This run uses the IHP SG13G2 PDK with a modified .lib file. The gates' delay, capacitance and power values were changed, so the results differ from those of the original IHP SG13G2. The other PDK files (.lef, .gds, wire RC) are unchanged.

File: src/rtl/bridge_axi4lite_ccx.sv
// AXI4-Lite subordinate that replays one AXI read or write at a time as a single CCX memory request.
// Optional REQ-phase grant timeout is enabled with `define BRIDGE_AXI_CCX_TIMEOUT_EN.
module bridge_axi4lite_ccx #(
  parameter int AW      = 39,
  parameter int DW      = 64,
  parameter int TIMEOUT = 255
) (
  input  logic            axi_aclk,
  input  logic            axi_areset,
  input  logic            axi_awvalid,
  output logic            axi_awready,
  input  logic [AW-1:0]   axi_awaddr,
  input  logic [2:0]      axi_awprot,
  input  logic            axi_wvalid,
  output logic            axi_wready,
  input  logic [DW-1:0]   axi_wdata,
  input  logic [DW/8-1:0] axi_wstrb,
  output logic            axi_bvalid,
  input  logic            axi_bready,
  output logic [1:0]      axi_bresp,
  input  logic            axi_arvalid,
  output logic            axi_arready,
  input  logic [AW-1:0]   axi_araddr,
  input  logic [2:0]      axi_arprot,
  output logic            axi_rvalid,
  input  logic            axi_rready,
  output logic [DW-1:0]   axi_rdata,
  output logic [1:0]      axi_rresp,
  output logic            ccx_req,
  output logic            ccx_rtype,
  output logic [AW-1:0]   ccx_addr,
  output logic            ccx_wen,
  output logic [DW/8-1:0] ccx_strb,
  output logic [DW-1:0]   ccx_wdata,
  input  logic            ccx_gnt,
  input  logic            ccx_err,
  input  logic [DW-1:0]   ccx_rdata
);

  localparam int SW = DW / 8;

  if (TIMEOUT < 1 || TIMEOUT > 255) begin : g_timeout_range_check
    $error("TIMEOUT must lie in 1..255");
  end

  typedef enum logic [1:0] {IDLE, REQ, RESP} state_e;

  state_e          state_q, state_d;
  logic            aw_held_q, aw_held_d;
  logic            w_held_q, w_held_d;
  logic            last_rd_q, last_rd_d;
  logic            is_rd_q, is_rd_d;
  logic [AW-1:0]   addr_q, addr_d;
  logic [2:0]      prot_q, prot_d;
  logic [SW-1:0]   strb_q, strb_d;
  logic [DW-1:0]   wdata_q, wdata_d;
  logic [DW-1:0]   rdata_q, rdata_d;
  logic [1:0]      resp_q, resp_d;
`ifdef BRIDGE_AXI_CCX_TIMEOUT_EN
  localparam logic [7:0] TimeoutLast = 8'(TIMEOUT - 1);
  logic [7:0]      cnt_q, cnt_d;
`endif

  logic idle, rd_sel, ar_hs, aw_hs, w_hs;

  // A half-captured write blocks reads; otherwise a collision goes to the side not served last.
  assign idle   = (state_q == IDLE);
  assign rd_sel = axi_arvalid & ~aw_held_q & ~w_held_q &
                  (~(axi_awvalid | axi_wvalid) | ~last_rd_q);

  assign axi_awready = idle & ~aw_held_q & ~rd_sel & ~axi_areset;
  assign axi_wready  = idle & ~w_held_q  & ~rd_sel & ~axi_areset;
  assign axi_arready = idle & ~aw_held_q & ~w_held_q & rd_sel & ~axi_areset;

  assign ar_hs = axi_arvalid & axi_arready;
  assign aw_hs = axi_awvalid & axi_awready;
  assign w_hs  = axi_wvalid  & axi_wready;

  assign ccx_req   = (state_q == REQ);
  assign ccx_rtype = ~prot_q[2];
  assign ccx_addr  = addr_q;
  assign ccx_wen   = ~is_rd_q;
  assign ccx_strb  = is_rd_q ? '0 : strb_q;
  assign ccx_wdata = wdata_q;

  assign axi_rvalid = (state_q == RESP) & is_rd_q;
  assign axi_bvalid = (state_q == RESP) & ~is_rd_q;
  assign axi_rdata  = rdata_q;
  assign axi_rresp  = resp_q;
  assign axi_bresp  = resp_q;

  always_comb begin
    state_d   = state_q;
    aw_held_d = aw_held_q;
    w_held_d  = w_held_q;
    last_rd_d = last_rd_q;
    is_rd_d   = is_rd_q;
    addr_d    = addr_q;
    prot_d    = prot_q;
    strb_d    = strb_q;
    wdata_d   = wdata_q;
    rdata_d   = rdata_q;
    resp_d    = resp_q;
`ifdef BRIDGE_AXI_CCX_TIMEOUT_EN
    cnt_d     = cnt_q;
`endif
    unique case (state_q)
      IDLE: begin
`ifdef BRIDGE_AXI_CCX_TIMEOUT_EN
        cnt_d = '0;
`endif
        if (ar_hs) begin
          addr_d    = axi_araddr;
          prot_d    = axi_arprot;
          is_rd_d   = 1'b1;
          last_rd_d = 1'b1;
          state_d   = REQ;
        end else begin
          if (aw_hs) begin
            addr_d    = axi_awaddr;
            prot_d    = axi_awprot;
            aw_held_d = 1'b1;
            last_rd_d = 1'b0;
          end
          if (w_hs) begin
            wdata_d  = axi_wdata;
            strb_d   = axi_wstrb;
            w_held_d = 1'b1;
          end
          // Launch as soon as both halves are in, even when the last arrives this cycle.
          if ((aw_held_q | aw_hs) & (w_held_q | w_hs)) begin
            aw_held_d = 1'b0;
            w_held_d  = 1'b0;
            is_rd_d   = 1'b0;
            state_d   = REQ;
          end
        end
      end
      REQ: begin
        if (ccx_gnt) begin
          resp_d  = ccx_err ? 2'b10 : 2'b00;
          if (is_rd_q) rdata_d = ccx_rdata;
          state_d = RESP;
        end
`ifdef BRIDGE_AXI_CCX_TIMEOUT_EN
        else if (cnt_q == TimeoutLast) begin
          resp_d  = 2'b10;
          if (is_rd_q) rdata_d = '0;
          state_d = RESP;
        end else begin
          cnt_d = cnt_q + 8'd1;
        end
`endif
      end
      RESP: begin
        if (is_rd_q ? axi_rready : axi_bready) state_d = IDLE;
      end
      default: state_d = IDLE;
    endcase
  end

  always_ff @(posedge axi_aclk or posedge axi_areset) begin
    if (axi_areset) begin
      state_q   <= IDLE;
      aw_held_q <= 1'b0;
      w_held_q  <= 1'b0;
      last_rd_q <= 1'b0;
      is_rd_q   <= 1'b1;
      addr_q    <= '0;
      prot_q    <= '0;
      strb_q    <= '0;
      wdata_q   <= '0;
      rdata_q   <= '0;
      resp_q    <= 2'b00;
`ifdef BRIDGE_AXI_CCX_TIMEOUT_EN
      cnt_q     <= '0;
`endif
    end else begin
      state_q   <= state_d;
      aw_held_q <= aw_held_d;
      w_held_q  <= w_held_d;
      last_rd_q <= last_rd_d;
      is_rd_q   <= is_rd_d;
      addr_q    <= addr_d;
      prot_q    <= prot_d;
      strb_q    <= strb_d;
      wdata_q   <= wdata_d;
      rdata_q   <= rdata_d;
      resp_q    <= resp_d;
`ifdef BRIDGE_AXI_CCX_TIMEOUT_EN
      cnt_q     <= cnt_d;
`endif
    end
  end

endmodule

File: config.mk
export PLATFORM = ihp-sg13g2
export DESIGN_NAME = bridge_axi4lite_ccx
export DESIGN_NICKNAME = d
export VERILOG_FILES = /design/src/rtl/bridge_axi4lite_ccx.sv
export SDC_FILE = /design/constraint.sdc
export NUM_CORES = 1
export LEC_CHECK = 0
export ABC_AREA = 1
export CAP_MARGIN = 5
export CORE_UTILIZATION = 54
export CTS_CLUSTER_SIZE = 7
export DETAILED_ROUTE_END_ITERATION = 7
export DONT_BUFFER_PORTS = 1
export LIB_FILES = /design/modified/sg13g2_stdcell_typ_1p20V_25C.lib
export PLACE_DENSITY = 0.76
export REMOVE_ABC_BUFFERS = 1
export SYNTH_ARGS = -nofsm -noshare
export SYNTH_HDL_FRONTEND = slang
export SYNTH_SLANG_ARGS = --single-unit
File: constraint.sdc
create_clock -name axi_aclk -period 2.8 [get_ports axi_aclk]
set_input_delay 0.14 -clock axi_aclk [delete_from_list [all_inputs] [get_ports axi_aclk]]
set_output_delay 0.14 -clock axi_aclk [all_outputs]
set_load 0.02 [all_outputs]
File: ihp-sg13g2_excerpts/config.mk
# From ihp-sg13g2/config.mk (excerpt)
# The design's config.mk overrides what is set with ?=.
export DONT_USE_CELLS += \
sg13g2_lgcp_1 \
sg13g2_sighold \
sg13g2_slgcp_1 \
sg13g2_dfrbp_2
export IO_PLACER_V ?= Metal2
export IO_PLACER_H ?= Metal3
export MIN_ROUTING_LAYER    ?= Metal2
export MAX_ROUTING_LAYER    ?= Metal5
File: ihp-sg13g2_excerpts/tech.lef
# From ihp-sg13g2/lef/sg13g2_tech.lef (excerpt)
LAYER Metal2
  TYPE ROUTING ;
  DIRECTION VERTICAL ;
  PITCH 0.48 ;
  WIDTH 0.20 ;
END Metal2
LAYER Metal3
  TYPE ROUTING ;
  DIRECTION HORIZONTAL ;
  PITCH 0.42 ;
  WIDTH 0.20 ;
END Metal3
LAYER Metal4
  TYPE ROUTING ;
  DIRECTION VERTICAL ;
  PITCH 0.48 ;
  WIDTH 0.20 ;
END Metal4
LAYER Metal5
  TYPE ROUTING ;
  DIRECTION HORIZONTAL ;
  PITCH 0.42 ;
  WIDTH 0.20 ;
END Metal5
# From ihp-sg13g2/lef/sg13g2_stdcell.lef (excerpt)
SITE CoreSite
  CLASS CORE ;
  SIZE 0.48 BY 3.78 ;
END CoreSite
File: ihp-sg13g2_excerpts/setRC.tcl
# From ihp-sg13g2/setRC.tcl (excerpt)
# Resistance in kohm and capacitance in pF, per um of wire. Final timing uses extracted values instead.
set_layer_rc -layer Metal2 -resistance 2.53519E-03 -capacitance 1.69121E-04
set_layer_rc -layer Metal3 -resistance 1.54329E-03 -capacitance 1.82832E-04
set_layer_rc -layer Metal4 -resistance 6.31424E-04 -capacitance 1.66454E-04
set_layer_rc -layer Metal5 -resistance 6.84051E-04 -capacitance 8.57431E-05
set_wire_rc -signal -resistance 2.07259E-03 -capacitance 1.73072E-04
set_wire_rc -clock -resistance 2.48603E-03 -capacitance 1.44812E-04
File: ihp-sg13g2_excerpts/modified/cells.lib
/* modified .lib (not the original values) */
/* Excerpt of the modified library that the flow read. It holds, for a selection of cell families,
   the type with the most total area after synthesis (run 1). It also covers part of the worst setup
   path after layout (run 1). Some of that path's arcs have their delay table, with only the index
   points near the path's slews and loads. The other tables are samples, cut to their first index
   points. Everything else is left out. */
/* /design/modified/sg13g2_stdcell_typ_1p20V_25C.lib (modified) */
library (sg13g2_stdcell_typ_1p20V_25C) {
  delay_model : table_lookup;
  capacitive_load_unit (1,pf);
  leakage_power_unit : "1pW";
  time_unit : "1ns";
  voltage_unit : "1V";
  nom_voltage : 1.2;
  power_lut_template (POWER_7x7ds1) {
    variable_1 : input_transition_time;
    variable_2 : total_output_net_capacitance;
  }
  lu_table_template (TIMING_DELAY_7x7ds1) {
    variable_1 : input_net_transition;
    variable_2 : total_output_net_capacitance;
  }
  power_lut_template (passive_POWER_7x1ds1) {
    variable_1 : input_transition_time;
  }
  cell (sg13g2_a21o_1) {
    area : 12.7008;
    cell_leakage_power : 153.547;
    pin (X) {
      direction : "output";
      function : "((A1*A2)+B1)";
      max_capacitance : 0.3;
      timing () {
        related_pin : "A1";
        timing_sense : positive_unate;
        timing_type : combinational;
        cell_rise (TIMING_DELAY_7x7ds1) {
          index_1 ("0.0186, 0.0966");
          index_2 ("0.001, 0.0234");
          values ( \
            "0.0751149, 0.140858", \
            "0.108478, 0.174337" \
          );
        }
      }
    }
    pin (A1) {
      direction : "input";
      capacitance : 0.00244582;
    }
    pin (A2) {
      direction : "input";
      capacitance : 0.00252661;
    }
    pin (B1) {
      direction : "input";
      capacitance : 0.00236847;
    }
  }
  cell (sg13g2_buf_1) {
    area : 7.2576;
    pin (X) {
      direction : "output";
      function : "A";
      max_capacitance : 0.3;
      timing () {
        related_pin : "A";
        timing_sense : positive_unate;
        timing_type : combinational;
        cell_fall (TIMING_DELAY_7x7ds1) {
          index_1 ("0.0186, 0.0966, 0.174");
          index_2 ("0.0234, 0.039, 0.0648");
          values ( \
            "0.0884706, 0.117075, 0.164138", \
            "0.116552, 0.14521, 0.19231", \
            "0.13404, 0.162788, 0.210014" \
          );
        }
      }
    }
    pin (A) {
      direction : "input";
      capacitance : 0.0026708;
    }
  }
  cell (sg13g2_buf_16) {
    area : 45.36;
    cell_leakage_power : 609.572;
    pin (X) {
      direction : "output";
      function : "A";
      max_capacitance : 4.8;
    }
    pin (A) {
      direction : "input";
      capacitance : 0.0201189;
    }
  }
  cell (sg13g2_dfrbpq_1) {
    area : 48.9888;
    cell_leakage_power : 321.625;
    pin (Q) {
      direction : "output";
      function : "IQ";
      max_capacitance : 0.3;
      timing () {
        related_pin : "CLK";
        timing_sense : non_unate;
        timing_type : rising_edge;
        cell_fall (TIMING_DELAY_7x7ds1) {
          index_1 ("0.0186, 0.0966");
          index_2 ("0.001, 0.0234");
          values ( \
            "0.128057, 0.173568", \
            "0.159272, 0.204888" \
          );
        }
      }
    }
    pin (CLK) {
      direction : "input";
      capacitance : 0.00301895;
      internal_power () {
        rise_power (passive_POWER_7x1ds1) {
          index_1 ("0.0186, 0.0966");
          values ( \
            "0.00983165, 0.00948784" \
          );
        }
      }
    }
    pin (D) {
      direction : "input";
      capacitance : 0.00154739;
    }
    pin (RESET_B) {
      direction : "input";
      capacitance : 0.00554446;
    }
    ff (IQ,IQN) {
      clear : "RESET_B'";
      clocked_on : "CLK";
      next_state : "D";
    }
  }
  cell (sg13g2_inv_1) {
    area : 5.4432;
    cell_leakage_power : 41.5821;
    pin (Y) {
      direction : "output";
      function : "!(A)";
      max_capacitance : 0.3;
    }
    pin (A) {
      direction : "input";
      capacitance : 0.00321154;
    }
  }
  cell (sg13g2_inv_2) {
    area : 7.2576;
    pin (Y) {
      direction : "output";
      function : "!(A)";
      max_capacitance : 0.6;
      timing () {
        related_pin : "A";
        timing_sense : negative_unate;
        timing_type : combinational;
        cell_rise (TIMING_DELAY_7x7ds1) {
          index_1 ("0.0186, 0.0966");
          index_2 ("0.001, 0.0468");
          values ( \
            "0.0116232, 0.0547964", \
            "0.0218813, 0.0823654" \
          );
        }
      }
    }
    pin (A) {
      direction : "input";
      capacitance : 0.00635587;
    }
  }
  cell (sg13g2_mux2_1) {
    area : 18.144;
    cell_leakage_power : 115.779;
    pin (X) {
      direction : "output";
      function : "(!S*A0)+(S*A1)";
      max_capacitance : 0.3;
      timing () {
        related_pin : "A0";
        timing_sense : positive_unate;
        timing_type : combinational;
        cell_rise (TIMING_DELAY_7x7ds1) {
          index_1 ("0.0186, 0.0966, 0.174");
          index_2 ("0.001, 0.0234");
          values ( \
            "0.0590995, 0.111927", \
            "0.0856657, 0.138743", \
            "0.103744, 0.157489" \
          );
        }
      }
      internal_power () {
        related_pin : "S";
        rise_power (POWER_7x7ds1) {
          index_1 ("0.0186, 0.0966");
          index_2 ("0.001, 0.0234, 0.039");
          values ( \
            "0.00698911, 0.00728217, 0.00730335", \
            "0.00691878, 0.00719698, 0.00724195" \
          );
        }
      }
    }
    pin (A0) {
      direction : "input";
      capacitance : 0.00325324;
    }
    pin (A1) {
      direction : "input";
      capacitance : 0.00337499;
    }
    pin (S) {
      direction : "input";
      capacitance : 0.00590886;
    }
  }
  cell (sg13g2_nand2_1) {
    area : 7.2576;
    cell_leakage_power : 56.0595;
    pin (Y) {
      direction : "output";
      function : "!(A*B)";
      max_capacitance : 0.3;
      timing () {
        related_pin : "A";
        timing_sense : negative_unate;
        timing_type : combinational;
        cell_fall (TIMING_DELAY_7x7ds1) {
          index_1 ("0.0186, 0.0966");
          index_2 ("0.001, 0.0234");
          values ( \
            "0.019597, 0.0806923", \
            "0.0344053, 0.107639" \
          );
        }
      }
      internal_power () {
        related_pin : "B";
        rise_power (POWER_7x7ds1) {
          index_1 ("0.0186, 0.0966");
          index_2 ("0.001, 0.0234, 0.039");
          values ( \
            "0.00174552, 0.00187754, 0.00185545", \
            "0.00160901, 0.00175573, 0.00176038" \
          );
        }
      }
    }
    pin (A) {
      direction : "input";
      capacitance : 0.00337654;
    }
    pin (B) {
      direction : "input";
      capacitance : 0.0034844;
    }
  }
  cell (sg13g2_nor2_2) {
    area : 10.8864;
    cell_leakage_power : 140.982;
    pin (Y) {
      direction : "output";
      function : "!(A+B)";
      max_capacitance : 0.3;
      timing () {
        related_pin : "A";
        timing_sense : negative_unate;
        timing_type : combinational;
        cell_rise (TIMING_DELAY_7x7ds1) {
          index_1 ("0.0186, 0.0966");
          index_2 ("0.001, 0.0234, 0.039");
          values ( \
            "0.0405764, 0.109389, 0.156107", \
            "0.0646099, 0.141005, 0.188543" \
          );
        }
      }
    }
    pin (A) {
      direction : "input";
      capacitance : 0.00528102;
    }
    pin (B) {
      direction : "input";
      capacitance : 0.00509993;
    }
  }
  cell (sg13g2_o21ai_1) {
    area : 9.072;
    cell_leakage_power : 58.2544;
    pin (Y) {
      direction : "output";
      function : "!((A1+A2)*B1)";
      max_capacitance : 0.3;
      timing () {
        related_pin : "A2";
        timing_sense : negative_unate;
        timing_type : combinational;
        cell_rise (TIMING_DELAY_7x7ds1) {
          index_1 ("0.0186, 0.0966");
          index_2 ("0.001, 0.0234, 0.039");
          values ( \
            "0.0690109, 0.25531, 0.382008", \
            "0.103719, 0.297351, 0.424465" \
          );
        }
      }
    }
    pin (A1) {
      direction : "input";
      capacitance : 0.00323669;
    }
    pin (A2) {
      direction : "input";
      capacitance : 0.00320698;
    }
    pin (B1) {
      direction : "input";
      capacitance : 0.00308124;
    }
  }
  cell (sg13g2_tielo) {
    area : 7.2576;
    cell_leakage_power : 32.3949;
    pin (L_LO) {
      direction : "output";
      function : "0";
    }
  }
}
Results with the modified .lib:
Word level (Yosys, flattened, before mapping)
Cells that the tools add are included.
{"block": "totals", "output_inout_bits": 187, "ff_bits": 186, "wordCells": 80}
{"block": "classes", "n_reduce_logical": 13, "n_eq_ne": 5, "bitwise": 31, "mux": 20}
{"op": "$mux W39", "count": 2}
{"op": "$and A1 B1 Y1", "count": 18}
{"op": "$reduce_and A3 Y1", "count": 5}
{"op": "$mux W2", "count": 5}
{"op": "$mux W1", "count": 9}
{"op": "$not A1 Y1", "count": 9}
{"op": "$mux W8", "count": 1}
{"op": "$reduce_bool A2 Y1", "count": 4}
{"op": "$mux W3", "count": 2}
{"op": "$pmux W2 S3", "count": 1}
{"op": "$reduce_and A2 Y1", "count": 3}
{"op": "$ne A2 B1 Y1 const B", "count": 2}
{"op": "$or A1 B1 Y1", "count": 4}
{"op": "$ne A3 B1 Y1 const B", "count": 1}
{"op": "$eq A2 B1 Y1 const B", "count": 1}
{"op": "$eq A2 B2 Y1 const B", "count": 1}
{"op": "$logic_not A2 Y1", "count": 1}

Logic depth before layout (Yosys ltp)
Gate-level depths: netlist (run 1).
{"block": "logic_depth", "word_depth": 13, "mapped_depth": 12, "ltp_nobuf": 10}

Worst setup path after synthesis (run 1)
OpenSTA, ideal clock, no wires.
{"block": "synth_path", "path_type": "input -> register", "start": "input axi_areset", "end": "register addr_q[33] (netlist: ccx_addr[33])", "setup_time_ns": 0.094, "path_stages": 9, "path_slack_ns": 0.075, "arrival_time_ns": 2.631, "required_ns": 2.706, "path_buffers": 2, "path_cell_list": "inv_1 -> nand3_1 -> inv_2 -> nand2_2 -> buf_8 -> buf_16 -> o21ai_1 -> nand2_1 -> nand2_1"}
{"block": "synth_between", "elab_chain_cells": 5, "elab_cells_between_ends": 8}
{"element": "start: declaration", "line_no": "9", "text": "input logic axi_areset,"}
{"element": "$not A1 Y1 *", "line_no": "71, 73"}
{"element": "$and A1 B1 Y1, on equally long branches", "line_no": "73, 71"}
{"element": "$and A1 B1 Y1, on equally long branches", "line_no": "75, 76"}
{"element": "$reduce_bool A2 Y1 (no line)"}
{"element": "$reduce_and A2 Y1 (no line)"}
{"element": "end signal: assignment", "line_no": "184", "text": "addr_q <= addr_d;"}
{"element": "end: declaration", "line_no": "53", "text": "logic [AW-1:0] addr_q, addr_d;"}
Mark *: on every way between the ends. The rest lies on a longest branch, timed or not.
A chain may end at the register's enable or synchronous reset.

Final worst setup path (run 1)
{"block": "layout_path", "start": "register state_q[1]", "end": "register addr_q[32] (netlist: ccx_addr[32])"}
{"block": "layout_between", "elab_chain_cells": 8, "elab_cells_between_ends": 12}
{"element": "start: declaration", "line_no": "48", "text": "state_e state_q, state_d;"}
{"element": "start signal: assignment", "line_no": "179", "text": "state_q <= state_d;"}
{"element": "$logic_not A2 Y1 *", "line_no": "67, 107"}
{"element": "$and A1 B1 Y1", "line_no": "71, 73"}
{"element": "$and A1 B1 Y1 (3 in series)", "line_no": "73", "text": "assign axi_arready = idle & ~aw_held_q & ~w_held_q & rd_sel & ~axi_areset;"}
{"element": "$and A1 B1 Y1", "line_no": "75", "text": "assign ar_hs = axi_arvalid & axi_arready;"}
{"element": "$reduce_bool A2 Y1 (no line)"}
{"element": "$reduce_and A2 Y1 (no line)"}
Marks and branches as above.

The excerpt's cells in the synthesized netlist (run 1)
{"cell": "dfrbpq_1", "count": 183, "total_area_um2": 8965.0}
{"cell": "mux2_1", "count": 137, "total_area_um2": 2485.7}
{"cell": "nand2_1", "count": 183, "total_area_um2": 1328.1}
{"cell": "o21ai_1", "count": 41, "total_area_um2": 372.0}
{"cell": "inv_1", "count": 67, "total_area_um2": 364.7}
{"cell": "buf_16", "count": 5, "total_area_um2": 226.8}
{"cell": "buf_1", "count": 3, "total_area_um2": 21.8}
{"cell": "inv_2", "count": 2, "total_area_um2": 14.5}
{"cell": "a21o_1", "count": 1, "total_area_um2": 12.7}
{"cell": "nor2_2", "count": 1, "total_area_um2": 10.9}
{"cell": "tielo", "count": 1, "total_area_um2": 7.3}
{"cell": "other types (7)", "count": 45, "total_area_um2": 542.5}
{"cell": "total", "count": 669, "total_area_um2": 14351.9}

Worst setup path after layout (run 1), arc by arc
With extracted wires. A load is pins plus wire; the timer also models wire resistance, so a delay can differ from the table's value at that load.
{"block": "layout_launch", "path_type": "register -> register", "launch_clock_arrival_ns": 0.3054}
{"cell": "dfrbpq_1", "arc": "CLK -> Q", "edge_in_out": "rise -> fall", "wire_delay_in_ns": 0.0000, "input_slew_ns": 0.0222, "fanout": 4, "load_pF": 0.0186, "cell_delay_ns": 0.1652, "t_out_ns": 0.4706}
{"cell": "nor2_2", "arc": "A -> Y", "edge_in_out": "fall -> rise", "wire_delay_in_ns": 0.0001, "input_slew_ns": 0.0539, "fanout": 5, "load_pF": 0.0259, "cell_delay_ns": 0.1309, "t_out_ns": 0.6016}
{"cell": "nand3_1", "arc": "A -> Y", "edge_in_out": "rise -> fall", "wire_delay_in_ns": 0.0006, "input_slew_ns": 0.1258, "fanout": 1, "load_pF": 0.0093, "cell_delay_ns": 0.0865, "t_out_ns": 0.6887}
{"cell": "inv_2", "arc": "A -> Y", "edge_in_out": "fall -> rise", "wire_delay_in_ns": 0.0001, "input_slew_ns": 0.0721, "fanout": 3, "load_pF": 0.0165, "cell_delay_ns": 0.0372, "t_out_ns": 0.7260}
{"cell": "nand2_2", "arc": "B -> Y", "edge_in_out": "rise -> fall", "wire_delay_in_ns": 0.0002, "input_slew_ns": 0.0315, "fanout": 4, "load_pF": 0.0252, "cell_delay_ns": 0.0590, "t_out_ns": 0.7852}
{"cell": "buf_1", "arc": "A -> X", "edge_in_out": "fall -> fall", "wire_delay_in_ns": 0.0004, "input_slew_ns": 0.0555, "fanout": 7, "load_pF": 0.0400, "cell_delay_ns": 0.1315, "t_out_ns": 0.9171}
{"cell": "buf_1", "arc": "A -> X", "edge_in_out": "fall -> fall", "wire_delay_in_ns": 0.0004, "input_slew_ns": 0.1058, "fanout": 7, "load_pF": 0.0388, "cell_delay_ns": 0.1463, "t_out_ns": 1.0638}
{"cell": "buf_1", "arc": "A -> X", "edge_in_out": "fall -> fall", "wire_delay_in_ns": 0.0011, "input_slew_ns": 0.1029, "fanout": 8, "load_pF": 0.0330, "cell_delay_ns": 0.1355, "t_out_ns": 1.2003}
{"cell": "buf_1", "arc": "A -> X", "edge_in_out": "fall -> fall", "wire_delay_in_ns": 0.0002, "input_slew_ns": 0.0886, "fanout": 7, "load_pF": 0.0352, "cell_delay_ns": 0.1351, "t_out_ns": 1.3356}
{"cell": "o21ai_1", "arc": "A2 -> Y", "edge_in_out": "fall -> rise", "wire_delay_in_ns": 0.0002, "input_slew_ns": 0.0939, "fanout": 1, "load_pF": 0.0086, "cell_delay_ns": 0.1684, "t_out_ns": 1.5042}
{"cell": "dlygate4sd3_1", "arc": "A -> X", "edge_in_out": "rise -> rise", "wire_delay_in_ns": 0.0001, "input_slew_ns": 0.1460, "fanout": 1, "load_pF": 0.0068, "cell_delay_ns": 0.3483, "t_out_ns": 1.8526}
{"cell": "nand2_1", "arc": "A -> Y", "edge_in_out": "rise -> fall", "wire_delay_in_ns": 0.0001, "input_slew_ns": 0.0391, "fanout": 1, "load_pF": 0.0085, "cell_delay_ns": 0.0450, "t_out_ns": 1.8978}
{"cell": "nand2_1", "arc": "A -> Y", "edge_in_out": "fall -> rise", "wire_delay_in_ns": 0.0001, "input_slew_ns": 0.0472, "fanout": 1, "load_pF": 0.0053, "cell_delay_ns": 0.0288, "t_out_ns": 1.9266}
{"block": "layout_path_end", "arrival_time_ns": 1.9267, "required_ns": 3.0179, "path_slack_ns": 1.0912}

Results with the modified .lib:
==> results, run 1 <==
- The run finished, with violations left.
- The checks that failed: max-fanout violations.
- The kind of cell with the highest combined delay along the critical path is buffers and inverters.
- In the final layout, the share of cells above drive strength 1 is 5.55%.
- The detail route stage leaves a number of antenna-violating nets equal to 0.
- The largest total area in the synthesized netlist belongs to sg13g2_dfrbpq_1.
- At the pin with the least slew margin, the transition time is approximately 0.3 ns.
- The clock net sink count is 183.
- The switching part of the total is 33.0%.
- The area of the core is approximately 0.026 mm².
- The die extent in y is 198 µm.
- The count of endpoints failing hold in the final timing report is 0.
- The mapped netlist covers 0.0144 mm².
- In the routed design, unresolved DRC markers number 0.
- In this run the tool buffered the top-level ports with 0 buffer cells.
- The total routing usage reported by global routing is between 10% and 20%.
- Global routing consumed, on the Metal2 layer, 30.4% of the routing resources.
- The buffer and inverter count on the worst path is 6.
- The average via count per standard cell is 6.51.
- The leakage dissipation is about 350 nW.
- The count of unique library cells instantiated by Yosys is 18.
- In this run the power spent charging and discharging nets is 3.19 mW.
- Counting I/O delays and the setup requirement, the final critical path takes ~1.7 ns.
- The placed wire-length estimate after detailed placement is roughly 26 mm.
- The initial antenna violation count was 0.
- The number of warnings printed during yosys synthesis is 1.
- The final core area utilization is 74.2%.
- The highest attainable clock frequency is approximately 0.59 GHz.
- The number of antenna diodes in the final layout is 0.
- The post-synthesis sequential element count is 183.
- Routability-driven placement finished with a final weighted congestion of about 0.67.
- The worst setup path is launched from a register.
- The worst setup slack after placement is 1.35 ns.
- Sequential elements use between 60% and 70% of the synthesized area.
- The overall die area is just under 0.04 mm².
- The reported max-cap violation count is 0.
- After detailed routing, the average wire length per cell comes to 41.7 µm.
- The worst stage delay on the critical path is around 0.35 ns.
- By area the synthesized netlist is led by sg13g2_dfrbpq_1 62%, sg13g2_mux2_1 17%, sg13g2_nand2_1 9.3%.
- The total overflow left after global routing is 0.
- The startpoint identified for the worst hold timing path is axi_araddr[4].
- The critical path goes through nor2_2 -> nand3_1 -> inv_2 -> nand2_2 -> buf_1 -> buf_1 -> buf_1 -> buf_1 -> o21ai_1 -> dlygate4sd3_1 -> nand2_1 -> nand2_1.
- The insertion delay of the later-clocked pin in the worst-skew pair is ~0.32 ns.
- The vias after detailed routing is 6337.
- After clock tree synthesis, the clock-pin slew on the worst setup and hold paths is around 0.02 ns.
- The first-pass iteration count of the detailed router is 5.
- The number of cells in the finished layout apart from fillers is just under 1000.
- Setup total negative slack on the finished layout was measured at 0 ns.
- The number of levels the H-tree was split into is 5.
- The total of endpoints with negative setup slack in the final report is 0.
- The fraction of Metal4 tracks used by global routing is 0.147%.
- TritonCTS built the clock tree.
- The number of max-slew violations in the final report is 0.
- The top fanout value on the critical path is 8.
- The final period utilization is between 60% and 70%.
- The worst hold-check path type is input port to register.
- The critical register-to-register path startpoint is state_q[1].
- The floorplan step set the die width to ~200 µm.
- Entering global routing, the biggest net connects 17 pins.
- The post-route total power is approximately 9.7 mW.
- The number of global-route vias before repair came to around 6000.
- The area fraction of the dominant cell type after synthesis is 62.5%.
- Across the placement rows, the number of tap cells is 0.
- The violation count after the first detailed-routing iteration is 372.
- The area overhead of the layout relative to synthesis is 33.6%.
- The final design area excluding fillers is around 0.019 mm².
- In the global route stage, Metal3 resource usage came out at between 15 and 20%.
- Per report_power, the sequential group accounts for between 60% and 70% of the total.
- Summed over all layers, the routed wires come to approximately 41 mm.
- Across all hold checks on the routed design, the worst slack comes to 0.00158 ns.
- The post-synthesis cell count is around 670.
- Across the routed clock network, the largest skew measured is 0.0162 ns.
- The wire length of the first global-routing pass is roughly 53 mm.
- The slowest stage of the critical path belongs to the cell sg13g2_dlygate4sd3_1.
- The critical path required time is 3.02 ns.
- The clock group share of total power is between 20% and 30%.
- The number of setup buffers added after CTS is 0.
- The number of max-fanout violations in the final report is 1.
- Internal power comes to about 6.5 mW.
- The element type at the critical path end is a register.
- After synthesis, the most frequently instantiated cells are 183 x sg13g2_dfrbpq_1, 183 x sg13g2_nand2_1, 137 x sg13g2_mux2_1, 67 x sg13g2_inv_1, 41 x sg13g2_o21ai_1.
- The I/O pin count is between 400 and 500.
- Headroom to the max-slew limit came out at 88.0%.
- The beginning of the critical path is state_q[1].
- After synthesis, the mean cell area works out to between 20 and 25 µm².
- The number of buffers added by the clock tree synthesis step is 49.
- The floorplan has 42 rows.
- VDD sags by at most roughly 5.4 mV.
- Among all flip-flop cells after synthesis, the most frequent one is sg13g2_dfrbpq_1.
- The areal power density over the cells is between 500 and 600 mW/mm².
- The effective utilization at floorplan is a little under three fifths.
- Metal2 is the most crowded layer.
- The net count reported at finish is about 1200.
- Setup repair after global routing left no endpoint under its margin.
- The arrival time of data at the critical path endpoint is 1.93 ns.
- The most used cell along the critical path is sg13g2_buf_1.
- The worst setup path is of the register to register kind.
- Counting tap cells, the placed design contains a total of between 700 and 800 instances.
- The root buffer cell chosen for the clock tree is sg13g2_buf_8.
- The placed instances occupy a cell area of 0.0143 mm².
- The logic gate share of total power is approximately 16%.
- After layout, the worst setup slack is between 1 and 1.5 ns.
- The clock tree buffer depth is 3.
==> per-layer routing <==
layer / vias to the layer above / wire length [µm] / share of wire [%]
Metal4: 2 / 1940 / 4.8
Metal5: - / 7 / 0.017
Metal3: 291 / 18200 / 45
Metal2: 3129 / 20400 / 50
Metal1: 2915 / - / -
==> worst register-to-register path, stage delays in order, from the launching register on <==
cell	delay (ns)
sg13g2_dfrbpq_1	0.17
sg13g2_nor2_2	0.13
sg13g2_nand3_1	0.09
sg13g2_inv_2	0.04
sg13g2_nand2_2	0.06
sg13g2_buf_1	0.13
sg13g2_buf_1	0.15
sg13g2_buf_1	0.14
sg13g2_buf_1	0.14
sg13g2_o21ai_1	0.17
sg13g2_dlygate4sd3_1	0.35
sg13g2_nand2_1	0.05
sg13g2_nand2_1	0.03
==> state kept, by name, indices dropped and copies added (netlist names) <==
name and count:
state_q 2, ccx_addr 39, aw_held_q 1, w_held_q 1, last_rd_q 1, axi_rdata 64
prot_q 1, is_rd_q 1, strb_q 8, axi_bresp 1, ccx_wdata 64
==> layout make-up <==
class                           count  area [µm²]
Tie cell                            2        14.5
Inverter                           69         379
Clock buffer                       49        1500
Timing Repair Buffer              281        3890
Sequential cell                   183        8960
Multi-Input combinational cell    380        4370
Clock inverter                      9        49.0
Fill cell                         852        6670
==> power groups by stage <==
stage	Combinational [mW]	Sequential, mW	Clock, mW
floorplan	1.05	5.75	0
global placement	1.18	6.07	0
detailed placement	1.24	6.09	0
CTS	1.38	6.08	1.99
global route	1.67	6.21	2.14
finish	1.54	6.13	2.01
==> path summary, 6_finish.rpt <==
check                                endpoint  slack [ns]  depth (start not counted)
worst max-delay path             ccx_addr[32]        1.09                         12
worst min-delay path              ccx_addr[4]       0.002                          4
worst max register to register   ccx_addr[32]        1.09                         12
worst min register to register      prot_q[2]        0.23                          2
max in group asynchronous       ccx_wdata[26]        1.66                          7
min in group asynchronous           last_rd_q        0.03                          1
==> layout by cell type (no fill, tap or decap), types with 4 or more instances in the layout <==
cell type               n
sg13g2_buf_1           77
sg13g2_o21ai_1         41
sg13g2_nand3_1         10
sg13g2_dfrbpq_1       183
sg13g2_dlygate4sd3_1  204
sg13g2_buf_8           33
sg13g2_inv_1           76
sg13g2_buf_16          16
sg13g2_nand2_1        183
sg13g2_nand2b_1         4
sg13g2_mux2_1         137
==> cells by family after synthesis <==
| family | after synthesis | share of synthesized area [%] |
|---|---|---|
| simple gates | 201 | 10.4 |
| buf+inv | 105 | 7.07 |
| compound gates | 42 | 2.68 |
| other cells | 1 | 0.0506 |
| flops | 183 | 62.5 |
| mux | 137 | 17.3 |
==> repair_timing <==
item | CTS | global route
hold buffers | 156 | 48
hold endpoints to repair | 180 | 31
gates resized for setup | 0 | 0
Note: power is estimated with default switching activity, not from simulation.
==> run 2, diff against run 1 <==
--- a/config.mk
+++ b/config.mk
@@ -5,14 +5,14 @@
 export SDC_FILE = /design/constraint.sdc
 export NUM_CORES = 1
 export LEC_CHECK = 0
-export ABC_AREA = 1
+export ABC_AREA = 0
 export CAP_MARGIN = 5
 export CORE_UTILIZATION = 54
 export CTS_CLUSTER_SIZE = 7
 export DETAILED_ROUTE_END_ITERATION = 7
 export DONT_BUFFER_PORTS = 1
 export LIB_FILES = /design/modified/sg13g2_stdcell_typ_1p20V_25C.lib
-export PLACE_DENSITY = 0.76
+export PLACE_DENSITY = 0.73
 export REMOVE_ABC_BUFFERS = 1
 export SYNTH_ARGS = -nofsm -noshare
 export SYNTH_HDL_FRONTEND = slang
==> constraint.sdc (replaced) <==
create_clock -name axi_aclk -period 1.72 [get_ports axi_aclk]
set_input_delay 0.086 -clock axi_aclk [delete_from_list [all_inputs] [get_ports axi_aclk]]
set_output_delay 0.086 -clock axi_aclk [all_outputs]
set_load 0.02 [all_outputs]
Results with the modified .lib:
==> run 2 against run 1 <==
  * The run still ends with max-fanout violations unresolved
  * Clock skew is 0.00084 ns lower
  * Wire length increased by 2.0%
  * Count of clock-buffer cells in the layout is the same
  * Power grew 63%
  * Register-to-register slack got worse by 1.1 ns
==> results, run 2 <==
- The commonest non-fill, non-tap cell in the layout is sg13g2_dlygate4sd3_1 (unchanged).
- The number of setup buffers added after CTS is 0 (unchanged).
- The startpoint kind of the worst setup timing path is a register (unchanged).
- The element type at the critical path end is a register (unchanged).
- The remaining routing DRC violations came to 0 (unchanged).
- The critical register-to-register path startpoint was state_q[0] (was state_q[1]).
- CP cell instances: nor3_2 -> nor2b_2 -> and2_2 -> buf_2 -> buf_1 -> mux2_1 -> dlygate4sd3_1 -> mux2_1 (was nor2_2 -> nand3_1 -> inv_2 -> nand2_2 -> buf_1 -> buf_1 -> buf_1 -> buf_1 -> o21ai_1 -> dlygate4sd3_1 -> nand2_1 -> nand2_1).
- The main flop type after synthesis was sg13g2_dfrbpq_1 (unchanged).
- The chip width is 195 µm (was 198 µm).
- The initial antenna violation count is 0 (unchanged).
- The total of endpoints with negative setup slack in the final report is 0 (unchanged).
- The number of buffers added by the clock tree synthesis step came to 49 (unchanged).
- Failing checks: max-fanout violations (unchanged).
- The effective utilization at floorplan is 54.6% (was 55.6%).
- The highest attainable clock frequency came to 0.590 GHz (was 0.585 GHz).
- The multi-input gate area in the final layout was 0.00435 mm² (was 0.00437 mm²).
- The clock group share of total power was 21.1% (was 20.8%).
- The number of max-fanout violations in the final report came to 1 (unchanged).
- The reported max-cap violation count is 0 (unchanged).
- The largest net degree at the start of global routing is 17 (unchanged).
- The leakage dissipation came to 334 nW (was 350 nW).
- The cell type of the slowest stage on the worst timing path is sg13g2_dlygate4sd3_1 (unchanged).
- The count of unique library cells instantiated by Yosys is 22 (was 18).
- The total length of routed Metal4 wires is 1.87 mm (was 1.94 mm).
- The clock root buffer was sg13g2_buf_8 (unchanged).
- The routed wire length on Metal3 is 16.6 mm (was 18.2 mm).
- The setup slack of the critical path after layout came to 0.0251 ns (was 1.09 ns).
- The count of buffers from port buffering is 0 (unchanged).
- The final period utilization was 98.5% (was 61.0%).
- The beginning of the critical path was state_q[0] (was state_q[1]).
- The total routing usage reported by global routing is 12.1% (was 12.3%).
- The number of antenna-violating nets in the routed design was 0 (unchanged).
- The area of the core is 0.0254 mm² (was 0.0258 mm²).
- The worst setup slack after placement is 0.341 ns (was 1.35 ns).
- The overall die area was 0.0381 mm² (was 0.0392 mm²).
- The final design area excluding fillers came to 0.0191 mm² (was 0.0192 mm²).
- The worst hold-check path type is input port to register (unchanged).
- The clock-pin slew reported for the worst setup and hold paths after clock tree synthesis was 0.03 ns (was 0.02 ns).
- The fraction of final layout cells sized beyond drive strength 1 is 8.31% (was 5.55%).
- The area overhead of the layout relative to synthesis is 38.1% (was 33.6%).
- The residual overflow from global routing is 0 (unchanged).
- The number of levels the H-tree was split into was 5 (unchanged).
- The library cell with the highest instance count after synthesis is sg13g2_mux2_1.
- The post-synthesis average cell area is 29.0 µm² (was 21.5 µm²).
- The relative slew slack is 88.3% (was 88.0%).
- The slew at the pin with the worst max-slew slack is 0.293 ns (was 0.301 ns).
- The violation count after the first detailed-routing iteration came to 429 (was 372).
- The most used cell along the critical path was sg13g2_mux2_1 (was sg13g2_buf_1).
- The switching power of the nets is 5.05 mW (was 3.19 mW).
- The critical path required time came to 1.94 ns (was 3.02 ns).
- The area of the mapped netlist is 0.0139 mm² (was 0.0144 mm²).
- The time the final worst path needs with I/O delays and setup is 1.69 ns (was 1.71 ns).
- The number of inserted filler cells in the final layout is 797 (was 852).
- The areal power density over the cells is 822 mW/mm² (was 505 mW/mm²).
- The area fraction of the dominant cell type after synthesis came to 64.7% (was 62.5%).
- The post-synthesis cell count came to 478 (was 669).
- The kind of critical path is register to register (unchanged).
- The count of endpoints failing hold in the final timing report came to 0 (unchanged).
- The first-pass iteration count of the detailed router came to 4 (was 5).
- The post-place instance area is 0.0139 mm² (was 0.0143 mm²).
- The number of max-slew violations in the final report is 0 (unchanged).
- The share of power burned in registers was 63.4% (was 63.3%).
- Status: complete, but fails checks (unchanged).
- The register area share after synthesis is 64.7% (was 62.5%).
- The CTS tree is done (unchanged).
- The origin of the worst min-delay path is axi_wvalid (was axi_araddr[4]).
- The insertion delay of the later-clocked pin in the worst-skew pair was 0.32 ns (about the same).
- The number of warnings printed during yosys synthesis is 1 (unchanged).
- The worst-case vdd ir drop came to 21.6 mV (was 5.38 mV).
- The post-route setup TNS came to 0 ns (unchanged).
- The vias after detailed routing is 5561 (was 6337).
- The internal power is 10.7 mW (was 6.48 mW).
- The tap cell count was 0 (unchanged).
- The final weighted congestion of routability-driven global placement is 0.657 (was 0.672).
- The final wirelength was 41.4 mm (was 40.5 mm).
- The average via count per standard cell is 6.90 (was 6.51).
- The cell row count is 42 (unchanged).
- The I/O pin count was 416 (unchanged).
- The largest clock skew in the final design is 0.0154 ns (was 0.0162 ns).
- The net count reported at finish is 1028 (was 1195).
- The worst stage delay on the critical path is 0.33 ns (was 0.35 ns).
- The clock tree buffer depth is 3 (unchanged).
- The arrival time of data at the critical path endpoint was 1.92 ns (was 1.93 ns).
- The top fanout value on the critical path came to 8 (unchanged).
- The placed wire-length estimate after detailed placement is 24.7 mm (was 25.5 mm).
- Synth cell count leaders: 214 x sg13g2_mux2_1, 183 x sg13g2_dfrbpq_1, 12 x sg13g2_buf_4, 9 x sg13g2_and2_1 (was 183 x sg13g2_dfrbpq_1, 183 x sg13g2_nand2_1, 137 x sg13g2_mux2_1, 67 x sg13g2_inv_1, 41 x sg13g2_o21ai_1).
- Top library cells by usage in the layout, fill and taps aside: 224 x sg13g2_dlygate4sd3_1, 214 x sg13g2_mux2_1, 183 x sg13g2_dfrbpq_1 (was 204 x sg13g2_dlygate4sd3_1, 183 x sg13g2_nand2_1, 183 x sg13g2_dfrbpq_1).
- The average wire per standard cell is 51.3 µm (was 41.7 µm).
- The wire length of the first global-routing pass came to 49.6 mm (was 52.8 mm).
- The number of global-route vias before repair is 5170 (was 6013).
- The logic gate share of total power is 15.6% (was 15.9%).
- The post-synthesis sequential element count is 183 (unchanged).
- Area contributors post-synth: sg13g2_dfrbpq_1 65%, sg13g2_mux2_1 28%, sg13g2_buf_16 1.6% (was sg13g2_dfrbpq_1 62%, sg13g2_mux2_1 17%, sg13g2_nand2_1 9.3%).
- The post-synthesis cell type with the largest combined area is sg13g2_dfrbpq_1 (unchanged).
- The clock net sink count is 183 (unchanged).
- The area taken by flip-flops and latches is 0.00896 mm² (unchanged).
- The antenna diode instance count was 0 (unchanged).
- The switching part of the total was 32.1% (was 33.0%).
- The routed length on Metal2 came to 22.9 mm (was 20.4 mm).
- The die extent in y is 195 µm (was 198 µm).
-- run 2: final timing paths --
kind / endpoint / depth (start not counted) / slack [ns]
hold reg to reg: state_q[0] / 1 / 0.24
max in group asynchronous: axi_rdata[40] / 5 / 0.80
hold / removal: ccx_wdata[0] / 2 / 0.03
setup / recovery: ccx_addr[24] / 8 / 0.03
setup reg to reg: ccx_addr[24] / 8 / 0.03
min in group asynchronous: w_held_q / 2 / 0.35
-- run 2: logic make-up (layout without fill, tap and decap cells) --
| group | count (synthesis) | in the layout | synth area share, % |
|---|---|---|---|
| buffers and inverters | 34 | 361 | 3.84 |
| flip-flops | 183 | 183 | 64.7 |
| AND/OR/NAND/NOR | 32 | 32 | 2.10 |
| AO/OA/AOI/OAI | 10 | 10 | 0.707 |
| other | 1 | 2 | 0.0524 |
| multiplexers | 218 | 218 | 28.6 |
-- run 2: critical path, delay by kind of cell (launching register included) --
kind | cells | cell delay, ns
and+or+nand+nor | 3 | 0.56
buffers and inverters | 3 | 0.61
DFF | 1 | 0.17
muxes | 2 | 0.26
-- run 2: layout make-up --
type / count / share of cell area [%]
inverter: 4 / 0.114
timing repair buffer: 299 / 22.1
multi-input combinational: 260 / 22.7
clock inverter: 9 / 0.256
sequential: 183 / 46.8
tie: 2 / 0.0759
clock buffer: 49 / 7.86
-- run 2: power groups by stage --
stage / clock network, mW / logic (mW) / registers, mW
after floorplan: 0 / 1.82 / 9.30
after global placement: 0 / 1.85 / 9.86
after detailed placement: 0 / 1.93 / 9.87
after CTS: 3.23 / 2.08 / 9.86
after global routing: 3.50 / 2.61 / 10.1
final: 3.31 / 2.45 / 9.96
-- run 2: metrics by stage --
| stage | util (%) | instances | power, mW | hold WS (ns) |
|---|---|---|---|---|
| 2_1_floorplan | - | 449 | 11.1 | 0.187 |
| 3_3_place_gp | 54.9 | 524 | 11.7 | 0.188 |
| 3_5_place_dp | 54.9 | 524 | 11.8 | 0.188 |
| 4_1_cts | 68.5 | 699 | 15.2 | -0.137 |
| 5_1_grt | 75.4 | 806 | 16.2 | 0.0267 |
| 6_report | 75.4 | 806 | 15.7 | 0.0325 |
-- run 2: what timing repair did --
item / in CTS / in global routing
hold endpoints to repair: 184 / 69
resized for setup: 0 / 0
hold buffers: 117 / 107
setup endpoints to repair: 0 / 0
-- run 2: layer usage --
layer / global-route usage (%) / vias up / share of wire (%)
Metal4: 0.498 / 0 / 4.5
Metal3: 18.0 / 186 / 40
Metal1: - / 2507 / -
Metal2: 31.5 / 2868 / 55
Metal5: 0 / - / 0
==> run 3, diff against run 2 <==
--- a/config.mk
+++ b/config.mk
@@ -5,15 +5,16 @@
 export SDC_FILE = /design/constraint.sdc
 export NUM_CORES = 1
 export LEC_CHECK = 0
-export ABC_AREA = 0
+export ABC_AREA = 1
 export CAP_MARGIN = 5
-export CORE_UTILIZATION = 54
+export CORE_UTILIZATION = 40
 export CTS_CLUSTER_SIZE = 7
 export DETAILED_ROUTE_END_ITERATION = 7
 export DONT_BUFFER_PORTS = 1
 export LIB_FILES = /design/modified/sg13g2_stdcell_typ_1p20V_25C.lib
-export PLACE_DENSITY = 0.73
+export PLACE_DENSITY = 0.57
 export REMOVE_ABC_BUFFERS = 1
+export SKIP_LAST_GASP = 1
 export SYNTH_ARGS = -nofsm -noshare
 export SYNTH_HDL_FRONTEND = slang
 export SYNTH_SLANG_ARGS = --single-unit
Results with the modified .lib:
==> run 3 against run 2 <==
  * The run still ends with max-fanout violations unresolved
  * Core utilization decreased by 20 points
  * Design area grew 1.9%
  * Combinational power is essentially flat
  * Final cell count up 24%
  * Wire length is 7.1% lower
  * Sequential share of layout area shrank 0.89 points
  * Worst setup slack improved by 0.22 ns
  * Flip-flop and latch count unchanged
  * Register-to-register slack gained 0.22 ns
  * Count of clock-buffer cells in the layout is the same
==> results, run 3 (synthesized netlist as in run 1, its figures left out) <==
- The residual overflow from global routing is 0 (unchanged).
- Status: complete, but fails checks (unchanged).
- The average via count per standard cell is 6.14 (was 6.90).
- The startpoint kind of the worst setup timing path is a register (unchanged).
- The number of levels the H-tree was split into was 5 (unchanged).
- Top library cells by usage in the layout, fill and taps aside: 221 x sg13g2_dlygate4sd3_1, 183 x sg13g2_nand2_1, 183 x sg13g2_dfrbpq_1 (was 224 x sg13g2_dlygate4sd3_1, 214 x sg13g2_mux2_1, 183 x sg13g2_dfrbpq_1).
- The number of gates given a new drive strength after cts is 0 (unchanged).
- The largest net degree at the start of global routing is 17 (unchanged).
- The clock tree buffer depth was 3 (unchanged).
- The remaining routing DRC violations is 0 (unchanged).
- The insertion delay of the later-clocked pin in the worst-skew pair is 0.32 ns (about the same).
- The cell type of the slowest stage on the worst timing path is sg13g2_dlygate4sd3_1 (unchanged).
- The chip width is 224 µm (was 195 µm).
- The number of max-fanout violations in the final report is 1 (unchanged).
- The setup slack of the critical path after layout is 0.246 ns (was 0.0251 ns).
- The slack of the worst reg-to-reg path is 0.25 ns (was 0.03 ns).
- The count of endpoints failing hold in the final timing report was 0 (unchanged).
- The post-route setup TNS is 0 ns (unchanged).
- The cell row count is 49 (was 42).
- The reported max-cap violation count was 0 (unchanged).
- The minimum hold slack is 0.0373 ns (was 0.0325 ns).
- The number of max-slew violations in the final report is 0 (unchanged).
- The hold-critical path depth is 3 (was 2).
- The number of global-route vias before repair is 6090 (was 5170).
- The buffer and inverter count on the worst path was 5 (was 3).
- The arrival time of data at the critical path endpoint came to 1.69 ns (was 1.92 ns).
- The largest clock skew in the final design is 0.00632 ns (was 0.0154 ns).
- The area overhead of the layout relative to synthesis is 35.9% (was 38.1%).
- The number of antenna-violating nets in the routed design is 0 (unchanged).
- Setup repair after global routing left no endpoint under its margin.
- The net count reported at finish came to 1219 (was 1028).
- The leakage dissipation was 652 nW (was 334 nW).
- The first-pass iteration count of the detailed router is 4 (unchanged).
- The worst stage delay on the critical path is 0.33 ns (about the same).
- The most used cell along the critical path is sg13g2_buf_1 (was sg13g2_mux2_1).
- The number of buffers added by the clock tree synthesis step was 49 (unchanged).
- The worst-case vdd ir drop is 14.1 mV (was 21.6 mV).
- The average wire per standard cell is 38.5 µm (was 51.3 µm).
- The final design area excluding fillers is 0.0195 mm² (was 0.0191 mm²).
- The effective utilization at floorplan is 41.0% (was 54.6%).
- The critical register-to-register path startpoint is state_q[1] (was state_q[0]).
- The tap cell count is 0 (unchanged).
- The relative slew slack is 90.9% (was 88.3%).
- The die extent in y is 224 µm (was 195 µm).
- The fraction of final layout cells sized beyond drive strength 1 was 5.82% (was 8.31%).
- The element type at the critical path end is a register (unchanged).
- The origin of the worst min-delay path is axi_wvalid (unchanged).
- The time the final worst path needs with I/O delays and setup is 1.47 ns (was 1.69 ns).
- The worst reg2reg path depth came to 11 (was 8).
- The endpoint of the lowest-slack register-to-register path is ccx_addr[10] (was ccx_addr[24]).
- The final wirelength is 38.4 mm (was 41.4 mm).
- The wire length of the first global-routing pass is 52.5 mm (was 49.6 mm).
- The worst setup slack after placement was 0.581 ns (was 0.341 ns).
- The overall die area was 0.0504 mm² (was 0.0381 mm²).
- The clock net sink count is 183 (unchanged).
- The count of buffers from port buffering was 0 (unchanged).
- The final weighted congestion of routability-driven global placement is 0.648 (was 0.657).
- The worst-case hold path end point is ccx_wdata[34] (was ccx_wdata[0]).
- The commonest non-fill, non-tap cell in the layout is sg13g2_dlygate4sd3_1 (unchanged).
- The top cell family by delay on the critical path is buffers and inverters (unchanged).
- The final period utilization is 85.7% (was 98.5%).
- The worst hold-check path type is input port to register (unchanged).
- The number of inserted filler cells in the final layout is 1638 (was 797).
- The violation count after the first detailed-routing iteration is 376 (was 429).
- Failing checks: max-fanout violations (unchanged).
- The vias after detailed routing is 6124 (was 5561).
- CP cell instances: nor2_2 -> nand3_1 -> inv_2 -> nand2_2 -> buf_1 -> buf_1 -> buf_1 -> o21ai_1 -> dlygate4sd3_1 -> nand2_1 -> nand2_1 (was nor3_2 -> nor2b_2 -> and2_2 -> buf_2 -> buf_1 -> mux2_1 -> dlygate4sd3_1 -> mux2_1).
- The slew at the pin with the worst max-slew slack is 0.228 ns (was 0.293 ns).
- The clock-pin slew reported for the worst setup and hold paths after clock tree synthesis is 0.02 ns (was 0.03 ns).
- The areal power density over the cells came to 802 mW/mm² (was 822 mW/mm²).
- The highest attainable clock frequency is 0.678 GHz (was 0.590 GHz).
- The antenna diode instance count is 0 (unchanged).
- The top fanout value on the critical path is 8 (unchanged).
- The placed wire-length estimate after detailed placement is 26.5 mm (was 24.7 mm).
- The I/O pin count was 416 (unchanged).
- The clock root buffer was sg13g2_buf_8 (unchanged).
- The area of the core is 0.0350 mm² (was 0.0254 mm²).
- The kind of critical path is register to register (unchanged).
- The total routing usage reported by global routing is 9.32% (was 12.1%).
- The initial antenna violation count is 0 (unchanged).
- The CTS tree is done (unchanged).
- The critical path required time is 1.94 ns (about the same).
- The post-place instance area was 0.0143 mm² (was 0.0139 mm²).
- The total of endpoints with negative setup slack in the final report is 0 (unchanged).
==> run 3: changes by cell type in the layout (fill, tap and decap cells not counted), sizes merged, moves of 6 or more <==
cell   previous run  this run
nand2             5       185
mux2            218       137
inv              13        78
o21ai             5        41
and2             10         0
nand3             0        10
buf             124       133
nor2              8         2
==> run 3: how the worst max path moves through the flow <==
stage,from,end,slack (ns),depth (start not counted)
after global routing,state_q[1],ccx_addr[10],0.14,11
after floorplan,axi_areset,is_rd_q,-2.56,9
after CTS,state_q[1],ccx_addr[36],0.34,12
after detailed placement,state_q[1],ccx_addr[10],0.58,10
after global placement,state_q[1],ccx_addr[25],0.60,10
final,state_q[1],ccx_addr[10],0.25,11
==> run 3: cell type report <==
| cell class | count | area [µm²] | area share, % |
|---|---|---|---|
| clock buffer | 49 | 1500 | 7.71 |
| clock inverter | 9 | 49.0 | 0.251 |
| inverter | 69 | 379 | 1.94 |
| multi-input combinational | 380 | 4370 | 22.4 |
| sequential | 183 | 8960 | 46.0 |
| tie | 2 | 14.5 | 0.0744 |
| timing repair buffer | 305 | 4230 | 21.7 |
==> run 3: report_power, final <==
| part | internal [mW] | switching [mW] | total (mW) |
|---|---|---|---|
| sequential | 7.66 | 2.27 | 9.92 |
| clock | 1.75 | 1.50 | 3.25 |
| combinational | 1.20 | 1.27 | 2.47 |
| total | 10.6 | 5.04 | 15.6 |
==> run 3: per-stage QoR <==
stage	utilization [%]	std cells	total power [mW]
2_1_floorplan	-	634	11.1
3_3_place_gp	41.0	718	11.9
3_5_place_dp	41.0	718	11.9
4_1_cts	52.7	933	15.4
5_1_grt	55.7	997	16.3
6_report	55.7	997	15.6
==> run 3: metal layers <==
metal   routed length, µm  global-route usage, %  vias to the layer above  share of wire (%)
Metal5                  0                      0                        -                  0
Metal4               1110                 0.0260                        0                2.9
Metal3              17900                   15.7                      171                 47
Metal2              19400                   22.2                     2999                 51
Metal1                  -                      -                     2954                  -
==> run 3: what timing repair did <==
item / CTS / global route
hold endpoints to repair: 181 / 32
setup buffers: 0 / 0
hold buffers: 157 / 64
==> run 3: tightest hold or removal path: stages <==
cell,delay [ns]
sg13g2_nand3_1,0.03
sg13g2_buf_4,0.10
sg13g2_mux2_1,0.10
